### src/rtl/range_finder_stats_if.sv
// range_finder_stats_if
//   Groups the sample-session bus of range_finder_stats into one bundle.
//   The sample source drives data_in, go, finish and signed_mode. The
//   statistics block returns range, min_out, max_out, count, valid and
//   debug_error.
//
//   Modports:
//     slave  - the statistics block (takes the session inputs, drives the results)
//     master - the sample source / consumer (drives the session inputs)
//
//   Parameters:
//     WIDTH - sample width in bits
//     CNT_W - sample-counter width in bits
interface range_finder_stats_if #(
  parameter int WIDTH = 8,
  parameter int CNT_W = 8
);

  logic [WIDTH-1:0] data_in;
  logic             go;
  logic             finish;
  logic             signed_mode;
  logic [WIDTH-1:0] range;
  logic [WIDTH-1:0] min_out;
  logic [WIDTH-1:0] max_out;
  logic [CNT_W-1:0] count;
  logic             valid;
  logic             debug_error;

  modport slave (
    input  data_in, go, finish, signed_mode,
    output range, min_out, max_out, count, valid, debug_error
  );

  modport master (
    output data_in, go, finish, signed_mode,
    input  range, min_out, max_out, count, valid, debug_error
  );

endinterface

### src/rtl/range_finder_stats.sv
// range_finder_stats
//   Tracks the minimum, maximum, range (max - min) and sample count over a
//   session that is opened by go and closed by finish. A sample is taken on
//   every cycle while the session is open, including the go cycle and the
//   finish cycle. The comparison mode (signed or unsigned) is latched at go.
//   The sample counter saturates at 2^CNT_W - 1. On the cycle after finish,
//   the results load and valid pulses for one cycle. Protocol misuse sets a
//   sticky debug_error flag. The flag clears on the next accepted go.
//
//   Ports:
//     clock  - system clock; all state updates on the rising edge
//     reset  - synchronous, active-high reset; wins over every other input
//     bus    - range_finder_stats_if.slave:
//                data_in, go, finish, signed_mode (in)
//                range, min_out, max_out, count, valid, debug_error (out)
//
//   Parameters:
//     WIDTH - sample width in bits (>= 2); must match the interface
//     CNT_W - sample-counter width in bits; must match the interface
module range_finder_stats #(
  parameter int WIDTH = 8,
  parameter int CNT_W = 8
) (
  input  logic                 clock,
  input  logic                 reset,
  range_finder_stats_if.slave  bus
);

  typedef enum logic {
    IDLE   = 1'b0,
    ACTIVE = 1'b1
  } state_t;

  localparam logic [CNT_W-1:0] CNT_MAX = {CNT_W{1'b1}};

  state_t           state;
  state_t           state_next;

  logic [WIDTH-1:0] cur_min;
  logic [WIDTH-1:0] cur_max;
  logic [CNT_W-1:0] cnt;
  logic             mode;

  logic             start;
  logic             accumulate;
  logic             close;
  logic             err_set;

  logic             below_min;
  logic             above_max;
  logic [WIDTH-1:0] min_next;
  logic [WIDTH-1:0] max_next;
  logic [CNT_W-1:0] cnt_next;

  // State register
  always_ff @(posedge clock) begin
    if (reset) begin
      state <= IDLE;
    end else begin
      state <= state_next;
    end
  end

  // Next-state and control decode. A go that arrives with finish in IDLE
  // would be a single-cycle session. That case is treated as an error and
  // nothing is captured.
  always_comb begin
    state_next = state;
    start      = 1'b0;
    accumulate = 1'b0;
    close      = 1'b0;
    err_set    = 1'b0;
    case (state)
      IDLE: begin
        if (bus.go && !bus.finish) begin
          start      = 1'b1;
          state_next = ACTIVE;
        end else if (bus.finish) begin
          err_set = 1'b1;
        end
      end
      ACTIVE: begin
        accumulate = 1'b1;
        if (bus.go) begin
          err_set = 1'b1;
        end
        if (bus.finish) begin
          close      = 1'b1;
          state_next = IDLE;
        end
      end
      default: begin
        state_next = IDLE;
      end
    endcase
  end

  // Running extremes, including the current sample, compared in the
  // latched mode. These values are also what close loads. The finish
  // sample is therefore part of the reported result.
  always_comb begin
    if (mode) begin
      below_min = $signed(bus.data_in) < $signed(cur_min);
      above_max = $signed(bus.data_in) > $signed(cur_max);
    end else begin
      below_min = bus.data_in < cur_min;
      above_max = bus.data_in > cur_max;
    end
    min_next = below_min ? bus.data_in : cur_min;
    max_next = above_max ? bus.data_in : cur_max;
    cnt_next = (cnt == CNT_MAX) ? cnt : cnt + CNT_W'(1);
  end

  // Session datapath and result registers. The range is a plain WIDTH-bit
  // subtraction of the raw patterns. In both modes the true difference fits
  // in WIDTH unsigned bits, so the result is exact.
  always_ff @(posedge clock) begin
    if (reset) begin
      cur_min         <= '0;
      cur_max         <= '0;
      cnt             <= '0;
      mode            <= 1'b0;
      bus.range       <= '0;
      bus.min_out     <= '0;
      bus.max_out     <= '0;
      bus.count       <= '0;
      bus.valid       <= 1'b0;
      bus.debug_error <= 1'b0;
    end else begin
      bus.valid <= 1'b0;
      if (start) begin
        cur_min         <= bus.data_in;
        cur_max         <= bus.data_in;
        cnt             <= CNT_W'(1);
        mode            <= bus.signed_mode;
        bus.debug_error <= 1'b0;
      end
      if (accumulate) begin
        cur_min <= min_next;
        cur_max <= max_next;
        cnt     <= cnt_next;
      end
      if (err_set) begin
        bus.debug_error <= 1'b1;
      end
      if (close) begin
        bus.min_out <= min_next;
        bus.max_out <= max_next;
        bus.range   <= max_next - min_next;
        bus.count   <= cnt_next;
        bus.valid   <= 1'b1;
      end
    end
  end

endmodule

### src/flat_wrapper.sv
// flat-port wrapper written by rule: the top's interface ports become plain ports
module range_finder_stats_flat 
#(
  parameter int WIDTH = 8,
  parameter int CNT_W = 8
)
  (clock, reset, bus_data_in, bus_go, bus_finish, bus_signed_mode, bus_range, bus_min_out, bus_max_out, bus_count, bus_valid, bus_debug_error);
  range_finder_stats_if #(.WIDTH(WIDTH), .CNT_W(CNT_W)) bus_i ();
  input  logic clock;
  input  logic reset;
  input wire logic [$bits(bus_i.data_in)-1:0] bus_data_in;
  input wire logic [$bits(bus_i.go)-1:0] bus_go;
  input wire logic [$bits(bus_i.finish)-1:0] bus_finish;
  input wire logic [$bits(bus_i.signed_mode)-1:0] bus_signed_mode;
  output wire logic [$bits(bus_i.range)-1:0] bus_range;
  output wire logic [$bits(bus_i.min_out)-1:0] bus_min_out;
  output wire logic [$bits(bus_i.max_out)-1:0] bus_max_out;
  output wire logic [$bits(bus_i.count)-1:0] bus_count;
  output wire logic [$bits(bus_i.valid)-1:0] bus_valid;
  output wire logic [$bits(bus_i.debug_error)-1:0] bus_debug_error;
  assign bus_i.data_in = bus_data_in;
  assign bus_i.go = bus_go;
  assign bus_i.finish = bus_finish;
  assign bus_i.signed_mode = bus_signed_mode;
  assign bus_range = bus_i.range;
  assign bus_min_out = bus_i.min_out;
  assign bus_max_out = bus_i.max_out;
  assign bus_count = bus_i.count;
  assign bus_valid = bus_i.valid;
  assign bus_debug_error = bus_i.debug_error;
  range_finder_stats #(.WIDTH(WIDTH), .CNT_W(CNT_W)) u_core (.clock(clock), .reset(reset), .bus(bus_i));
endmodule
### config.mk
export PLATFORM = ihp-sg13g2
export DESIGN_NAME = range_finder_stats_flat
export DESIGN_NICKNAME = d
export VERILOG_FILES = /design/src/rtl/range_finder_stats_if.sv /design/src/rtl/range_finder_stats.sv /design/src/flat_wrapper.sv
export SDC_FILE = /design/constraint.sdc
export NUM_CORES = 1
export LEC_CHECK = 0
export BUFFER_PORTS_ARGS = -buffer_cell sg13g2_buf_2
export CAP_MARGIN = 40
export CORE_ASPECT_RATIO = 0.9
export CORE_MARGIN = 30
export CORE_UTILIZATION = 55
export CTS_CLUSTER_SIZE = 6
export DETAILED_ROUTE_END_ITERATION = 8
export HOLD_SLACK_MARGIN = 0.1
export PLACE_DENSITY = 0.74
export SLEW_MARGIN = 10
export SYNTH_ARGS = -nofsm -noshare
export SYNTH_HDL_FRONTEND = slang
export SYNTH_SLANG_ARGS = --single-unit
### constraint.sdc
create_clock -name clock -period 4.93 [get_ports clock]
set_input_delay 0.493 -clock clock [delete_from_list [all_inputs] [get_ports clock]]
set_output_delay 0.493 -clock clock [all_outputs]
set_load 0.02 [all_outputs]
==> results of run 1 <==
[synth_stat cells (all sizes together) (16+ instances only)]
| master | instances |
|---|---|
| nor2b | 16 |
| dfrbpq | 60 |
| o21ai | 48 |
| nor2 | 69 |
| xnor2 | 16 |
| nand2b | 27 |
| buf | 44 |
| a21oi | 41 |
| inv | 20 |
| nor3 | 22 |
| nand2 | 61 |
[cell type report]
cell class,instances,area [sq um]
multi-input combinational,371,3490
tie,60,435
sequential,60,2940
fill,699,4520
clock buffer,17,392
inverter,20,109
clock inverter,4,21.8
timing repair buffer,77,642
[sequential cells by signal (all words and copies together) (netlist names)]
register	count
u_core.bus.count	8
u_core.bus.debug_error	1
u_core.bus.max_out	8
u_core.bus.min_out	8
u_core.bus.range	8
u_core.bus.valid	1
u_core.cnt	8
u_core.cur_max	8
u_core.cur_min	8
u_core.mode	1
u_core.state	1
[routing by layer]
layer	GRT usage	routed length, um	vias to the layer above
Metal1	-	-	1855
Metal2	0.162	7290	1548
Metal3	0.0949	5840	101
Metal4	0	515	0
Metal5	0	0	-
[where the power goes]
group	total, mW	switching, mW	internal (mW)
clock network	0.390	0.143	0.247
registers	0.696	0.0120	0.684
logic	0.166	0.0981	0.0680
[kinds of logic (layout without fill, tap and decap cells)]
| family | after synthesis | count (layout) |
|---|---|---|
| DFF | 60 | 60 |
| muxes | 11 | 11 |
| and+or+nand+nor | 226 | 226 |
| other | 1 | 60 |
| xor gates and xnor gates | 19 | 19 |
| buffers and inverters | 64 | 118 |
| AOI/OAI and AO/OA | 115 | 115 |
[cells in the final DEF (no fill, tap or decap)]
master    instances
nor2_1           69
nand2_1          60
dfrbpq_1         60
tiehi            60
o21ai_1          48
buf_2            46
a21oi_1          41
buf_1            31
nand2b_1         27
inv_1            24
nor3_1           22
xnor2_1          16
buf_8            16
nor2b_1          15
a22oi_1          11
mux2_1           11
and2_1           10
a21o_1            7
a221oi_1          7
nand3b_1          6
nand3_1           4
and4_1            3
xor2_1            3
and3_1            2
or2_1             2
nor4_1            2
nor2b_2           1
nand4_1           1
nand2_2           1
a21o_2            1
nor4_2            1
buf_4             1
[final timing paths]
path / end / start / depth (start not counted) / slack (ps)
worst max register to register: u_core.bus.range[7]$_SDFFE_PP0P_ / u_core.cur_max[7]$_SDFFE_PP0P_ / 15 / 2230
worst min register to register: u_core.bus.range[5]$_SDFFE_PP0P_ / u_core.bus.range[5]$_SDFFE_PP0P_ / 2 / 290
worst max-delay path: u_core.bus.range[7]$_SDFFE_PP0P_ / bus_data_in[6] / 17 / 2150
worst min-delay path: u_core.bus.range[5]$_SDFFE_PP0P_ / u_core.bus.range[5]$_SDFFE_PP0P_ / 2 / 290
[worst min-delay path, delay by kind of cell, from the launching register on]
kind / cells / cell delay (ps)
flops: 1 / 180
simple gates: 1 / 40
compound gates: 1 / 40
[through the flow]
step	instance area [sq um]	total power, mW	hold WS [ps]	util
detailed placement	7620	0.867	284	0.607
global placement	7620	0.863	274	0.607
global route	8030	1.30	295	0.640
finish	8030	1.25	287	0.640
floorplan	7430	0.835	278	-
CTS	8030	1.26	294	0.640
==> impl_metrics.toml, run 1 <==
[outcome]
status = "finished with violations"
violations = "fanout limit"

[floorplan]
die_x_um = 179
die_area_sq_mm = 0.0299
tapCellCount = 0
num_rows = 28
initial_utilization = 0.558
core_area_sq_mm = 0.0125
die_h_um = 167
io_pins = 47

[critical_path]
cp.arrival_ps = 3000
slowest_delay_ps = 220
start_kind = "primary input"
crit_top_cell = "buf_1"
critPathMaxFanout = 8
crit_family = "compound AO/OA/AOI/OAI gates"
critPathKind = "in2reg"
crit_slowest_cell = "a22oi_1"
crit_buf_inv = 4
end_kind = "flip-flop"
crit_chain = "buf_2 > buf_1 > xnor2_1 > and4_1 > nand4_1 > and4_1 > a22oi_1 > buf_1 > buf_1 > nand2_2 > a221oi_1 > a21o_2 > a22oi_1 > nor4_2 > nor2_1 > o21ai_1 > a21o_1"
required_ps = 5150

[routing]
vias = 3504
wl_um = 13700
first_pass_iters = 4
drtIter0Drc = 243
antenna_left = 0
wire_per_inst_um = 22.4
post-route-drc-count = 0
via_per_inst = 5.75

[clock_tree]
clock_latency_ps = 340
cts_buffer_depth = 2
cts_root_buf = "buf_4"
cts_tree = "built"
h-tree-depth = 4
clkTransAtPathRegs_ps = 30
cts_setup_buffers = 0
postCtsResizedCells = 0
cts_buffers = 17
cts_sinks = 60
cts_hold_buffers = 0

[timing]
setup_viol = 0
fin_tns_setup_ps = 0
max_freq_mhz = 360
fin_crit_sh = 0.564
rsz0062_at_grt = "no"
drv_fanout = 1
period_needed_ps = 2780
finalHoldViolations = 0
clock_skew_ps = 7.89
relSlewSlack = 0.830
worst_pin_slew_ps = 427
drv_slew = 0
setup_ws_ps = 2150

[yosys]
yosys_most_used_dff = "dfrbpq_1"
synth_compound_area_frac = 0.162
synthCells = 496
synth_mux_area_frac = 0.0285
yosysUniqueCellTypes = 32
netlist.area_leader.share = 0.420
synthXorXnorAreaFrac = 0.0394
ys.warnings.count = 1
ys_ff_latch = 60
ys_seq_area_frac = 0.420
synth_comb_area_leader = "simple AND/OR/NAND/NOR gates"
yosys-top-cells-area = "dfrbpq_1 42%, nor2_1 7.2%, nand2_1 6.2%"
yosysTopAreaCell = "dfrbpq_1"
syn_area_per_cell_sq_um = 14.1
yosys.area_share.simple = 0.269
netlist_area_sq_mm = 0.00700

[grt]
antenna_found_initial = 0
grt_pass1_vias = 3462
overflow = 0
grt_pass1_wl_um = 21600
grt_max_degree = 17
groute.usage.overall = 0.0626

[placement]
dp.cells = 588
port_buffers = 46
detailed_place_hpwl_um = 10800
dpl_worst_slack_ps = 1830
place_congestion = 0.493

[power_and_ir_drop]
vdd_drop_max_mv = 2.79
powerDensity_mw_per_mm2 = 156
leakagePower_nw = 312

[cells_and_area]
areaGrowthSynthToFinish_pct = 14.7
antennaDiodeCount = 0
nets = 620
final_cells = 609
drive_gt1_frac = 0.110

[flow_run]
cap_violations = 0

[hold_path]
min_path_type = "reg2reg"
Note: power is estimated with default switching activity, not from simulation.
==> run 2, diff against run 1 <==
clock period = 2.6 ns   (was 4.93 ns; I/O delays follow)
==> impl_metrics.toml, run 2 (synthesis results as in run 1) <==
[timing]
period_needed_ps = 2410
fin_crit_sh = 0.927
rsz0062_at_grt = "no"
drv_slew = 0
finalHoldViolations = 0
drv_fanout = 1
relSlewSlack = 0.834
setup_viol = 0
clock_skew_ps = 7.63
max_freq_mhz = 415
worst_pin_slew_ps = 417
fin_tns_setup_ps = 0

[grt]
groute.usage.overall = 0.0648
antenna_found_initial = 0
grt_max_degree = 17
grt_pass1_vias = 3538
grt_pass1_wl_um = 22200
overflow = 0

[flow_run]
cap_violations = 0

[cells_and_area]
final_cell_mix = "69 x nor2_1, 60 x nand2_1, 60 x dfrbpq_1, 60 x tiehi, 48 x o21ai_1"
layout_commonest_cell = "nor2_1"
antennaDiodeCount = 0
areaGrowthSynthToFinish_pct = 15.7
drive_gt1_frac = 0.109
nets = 625
fin_area_sq_mm = 0.00810
final_cells = 614

[power_and_ir_drop]
p_clk_frac = 0.309
p_sw_frac = 0.204
powerDensity_mw_per_mm2 = 294
leakagePower_nw = 312
comb_power_share = 0.137
power_switching_mw = 0.485
vdd_drop_max_mv = 4.45
p_seq_frac = 0.554
internal_power_mw = 1.90

[placement]
post_dp_cell_area_sq_mm = 0.00763
detailed_place_hpwl_um = 11000
port_buffers = 46
dp.cells = 590
place_congestion = 0.502

[routing]
wire_per_inst_um = 22.9
antenna_left = 0
first_pass_iters = 5
wl_um = 14100
vias = 3499
post-route-drc-count = 0
drtIter0Drc = 249
via_per_inst = 5.70

[clock_tree]
cts_buffer_depth = 2
cts_buffers = 17
postCtsResizedCells = 0
cts_sinks = 60
clock_latency_ps = 330
cts_hold_buffers = 3
cts_tree = "built"
cts_setup_buffers = 0
cts_root_buf = "buf_4"
clkTransAtPathRegs_ps = 30
h-tree-depth = 4

[floorplan]
io_pins = 47
core_area_sq_mm = 0.0125
initial_utilization = 0.558
die_x_um = 179
die_h_um = 167
tapCellCount = 0
die_area_sq_mm = 0.0299
num_rows = 28

[critical_path]
rr_startpoint = "u_core.cur_max[7]$_SDFFE_PP0P_"
critPathKind = "reg2reg"
crit_buf_inv = 2
crit_family = "simple AND/OR/NAND/NOR gates"
critPathMaxFanout = 8
cp.arrival_ps = 2600
crit_chain = "xnor2_1 > and4_1 > nand4_1 > and4_1 > a22oi_1 > buf_1 > inv_1 > nor2_1 > nand2b_1 > o21ai_1 > a221oi_1 > xnor2_1 > nor2_1 > nor3_1"
startpoint = "u_core.cur_max[7]$_SDFFE_PP0P_"
end_kind = "flip-flop"
start_kind = "flip-flop"
slowest_delay_ps = 240
crit_slowest_cell = "dfrbpq_1"
required_ps = 2790

[outcome]
violations = "fanout limit"
status = "finished with violations"

[hold_path]
hp-start = "bus_go"
min_path_type = "in2reg"
[run 2: cell type report]
cell class / instances / area (sq um)
fill: 689 / 4450
multi-input combinational: 371 / 3490
sequential: 60 / 2940
timing repair buffer: 82 / 706
tie: 60 / 435
clock buffer: 17 / 392
inverter: 20 / 109
clock inverter: 4 / 21.8
[run 2: power groups by stage]
stage | sequential (mW) | clock (mW) | combinational, mW
4_1_cts | 1.32 | 0.752 | 0.321
2_1_floorplan | 1.33 | 0 | 0.252
5_1_grt | 1.32 | 0.790 | 0.358
3_3_place_gp | 1.33 | 0 | 0.308
6_report | 1.32 | 0.737 | 0.325
3_5_place_dp | 1.33 | 0 | 0.315
[run 2: path summary, 6_finish.rpt]
path                                      end  slack (ps)  depth (start not counted)
max          u_core.bus.range[1]$_SDFFE_PP0P_         190                         14
min                   u_core.state$_SDFF_PP0_         130                          3
max reg2reg  u_core.bus.range[1]$_SDFFE_PP0P_         190                         14
min reg2reg  u_core.bus.count[6]$_SDFFE_PP0P_         300                          2
[run 2: through the flow]
| stage | hold slack (ps) | power (mW) | setup slack [ps] | utilization |
|---|---|---|---|---|
| after detailed placement | 295 | 1.65 | 158 | 0.608 |
| after global routing | 125 | 2.47 | 20.5 | 0.645 |
| after global placement | 277 | 1.64 | 225 | 0.608 |
| after CTS | 122 | 2.39 | 229 | 0.645 |
| final | 135 | 2.38 | 191 | 0.645 |
| after floorplan | 278 | 1.58 | 510 | - |
[run 2: routing by layer]
metal	wire length [um]	GRT usage	vias to the layer above
Metal5	0	0	-
Metal4	515	0.00205	0
Metal2	7640	0.162	1538
Metal1	-	-	1871
Metal3	5930	0.101	90
[run 2: worst reg2reg max path: stages, from the launching register on]
cell and delay [ps]:
dfrbpq_1 240, xnor2_1 170, and4_1 210, nand4_1 120, and4_1 120, a22oi_1 150
buf_1 230, inv_1 170, nor2_1 220, nand2b_1 100, o21ai_1 80, a221oi_1 170
xnor2_1 130, nor2_1 50, nor3_1 100
==> run 3, diff against run 2 <==
RECOVER_POWER = 100   (was not set)
==> impl_metrics.toml, run 3 (synthesis results as in run 1) <==
[timing]
clock_skew_ps = 7.59
drv_fanout = 1
setup_viol = 0
setup_ws_ps = 192
drv_slew = 0
rsz0062_at_grt = "no"
relSlewSlack = 0.839
fin_crit_sh = 0.926
max_freq_mhz = 415
fin_tns_setup_ps = 0
worst_pin_slew_ps = 404
period_needed_ps = 2410
finalHoldViolations = 0

[grt]
grt_max_degree = 17
groute.usage.overall = 0.0648
grt_pass1_vias = 3538
antenna_found_initial = 0
overflow = 0
grt_pass1_wl_um = 22200

[critical_path]
critPathMaxFanout = 8
end_kind = "flip-flop"
required_ps = 2810
start_kind = "flip-flop"
ff2ff_path_depth = 14
critPathKind = "reg2reg"
cp.arrival_ps = 2620

[floorplan]
die_area_sq_mm = 0.0299
num_rows = 28
initial_utilization = 0.558
io_pins = 47
die_x_um = 179
die_h_um = 167
core_area_sq_mm = 0.0125
tapCellCount = 0

[clock_tree]
clkTransAtPathRegs_ps = 30
cts_buffers = 17
cts_root_buf = "buf_4"
cts_buffer_depth = 2
h-tree-depth = 4
cts_sinks = 60
cts_tree = "built"
clock_latency_ps = 330

[routing]
vias = 3495
post-route-drc-count = 0
wire_per_inst_um = 22.9
via_per_inst = 5.69
drtIter0Drc = 199
antenna_left = 0
wl_um = 14000
first_pass_iters = 4

[placement]
dpl_worst_slack_ps = 158
port_buffers = 46
place_congestion = 0.502
detailed_place_hpwl_um = 11000

[power_and_ir_drop]
powerDensity_mw_per_mm2 = 296
leakagePower_nw = 313
vdd_drop_max_mv = 4.16

[outcome]
violations = "fanout limit"
status = "finished with violations"

[cells_and_area]
areaGrowthSynthToFinish_pct = 14.7
antennaDiodeCount = 0
nets = 625
drive_gt1_frac = 0.0489
final_cell_mix = "69 x nor2_1, 69 x buf_1, 61 x nand2_1, 60 x dfrbpq_1, 60 x tiehi"

[hold_path]
min_path_type = "in2reg"
hold_depth = 3

[flow_run]
cap_violations = 0
[run 3: changes by cell type in the layout (fill, tap and decap cells not counted)]
cell / previous run / this run
buf_1: 33 / 69
buf_2: 46 / 10
nand2_1: 60 / 61
nand2_2: 1 / 0
[run 3: per-layer routing]
layer / vias up / wire length (um) / global-route usage
Metal3: 81 / 5920 / 0.101
Metal4: 0 / 463 / 0.00205
Metal1: 1870 / - / -
Metal5: - / 0 / 0
Metal2: 1544 / 7650 / 0.162
[run 3: through the flow]
stage	total power [mW]	hold slack, ps	utilization	cell area (sq um)	instances
2_1_floorplan	1.58	278	-	7430	555
3_3_place_gp	1.64	277	0.608	7630	590
3_5_place_dp	1.65	295	0.608	7630	590
4_1_cts	2.39	122	0.645	8100	614
5_1_grt	2.47	125	0.640	8030	614
6_report	2.38	134	0.640	8030	614
[run 3: final timing paths]
kind | start | to | slack [ps]
max | u_core.cur_max[7]$_SDFFE_PP0P_ | u_core.bus.range[7]$_SDFFE_PP0P_ | 190
min | bus_go | u_core.state$_SDFF_PP0_ | 130
max reg2reg | u_core.cur_max[7]$_SDFFE_PP0P_ | u_core.bus.range[7]$_SDFFE_PP0P_ | 190
min reg2reg | u_core.bus.range[4]$_SDFFE_PP0P_ | u_core.bus.range[4]$_SDFFE_PP0P_ | 300
[run 3: repair_timing]
| item | CTS | global route |
|---|---|---|
| hold buffers | 3 | 0 |
| gates resized for setup | 0 | 0 |
| setup buffers | 0 | 0 |
| endpoints found under the hold margin | 3 | 0 |
[run 3: where the power goes]
part | total [mW] | internal (mW) | switching, mW
logic | 0.320 | 0.128 | 0.191
registers | 1.32 | 1.30 | 0.0226
clock network | 0.737 | 0.467 | 0.270
[run 3: cell type report]
class / count / area (sq um)
Inverter: 20 / 109
Multi-Input combinational cell: 371 / 3490
Sequential cell: 60 / 2940
Timing Repair Buffer: 82 / 640
Clock buffer: 17 / 392
Clock inverter: 4 / 21.8
Fill cell: 701 / 4520
Tie cell: 60 / 435
[run 3: worst max-delay path, stage by stage, from the launching register on]
cell and delay (ps):
dfrbpq_1 240, xnor2_1 170, and4_1 220, nand4_1 130, and4_1 120, a22oi_1 150
buf_1 240, mux2_1 190, nand2b_1 180, nand3b_1 90, a22oi_1 90, nor4_2 210
nor2_1 70, o21ai_1 90, a21o_1 120
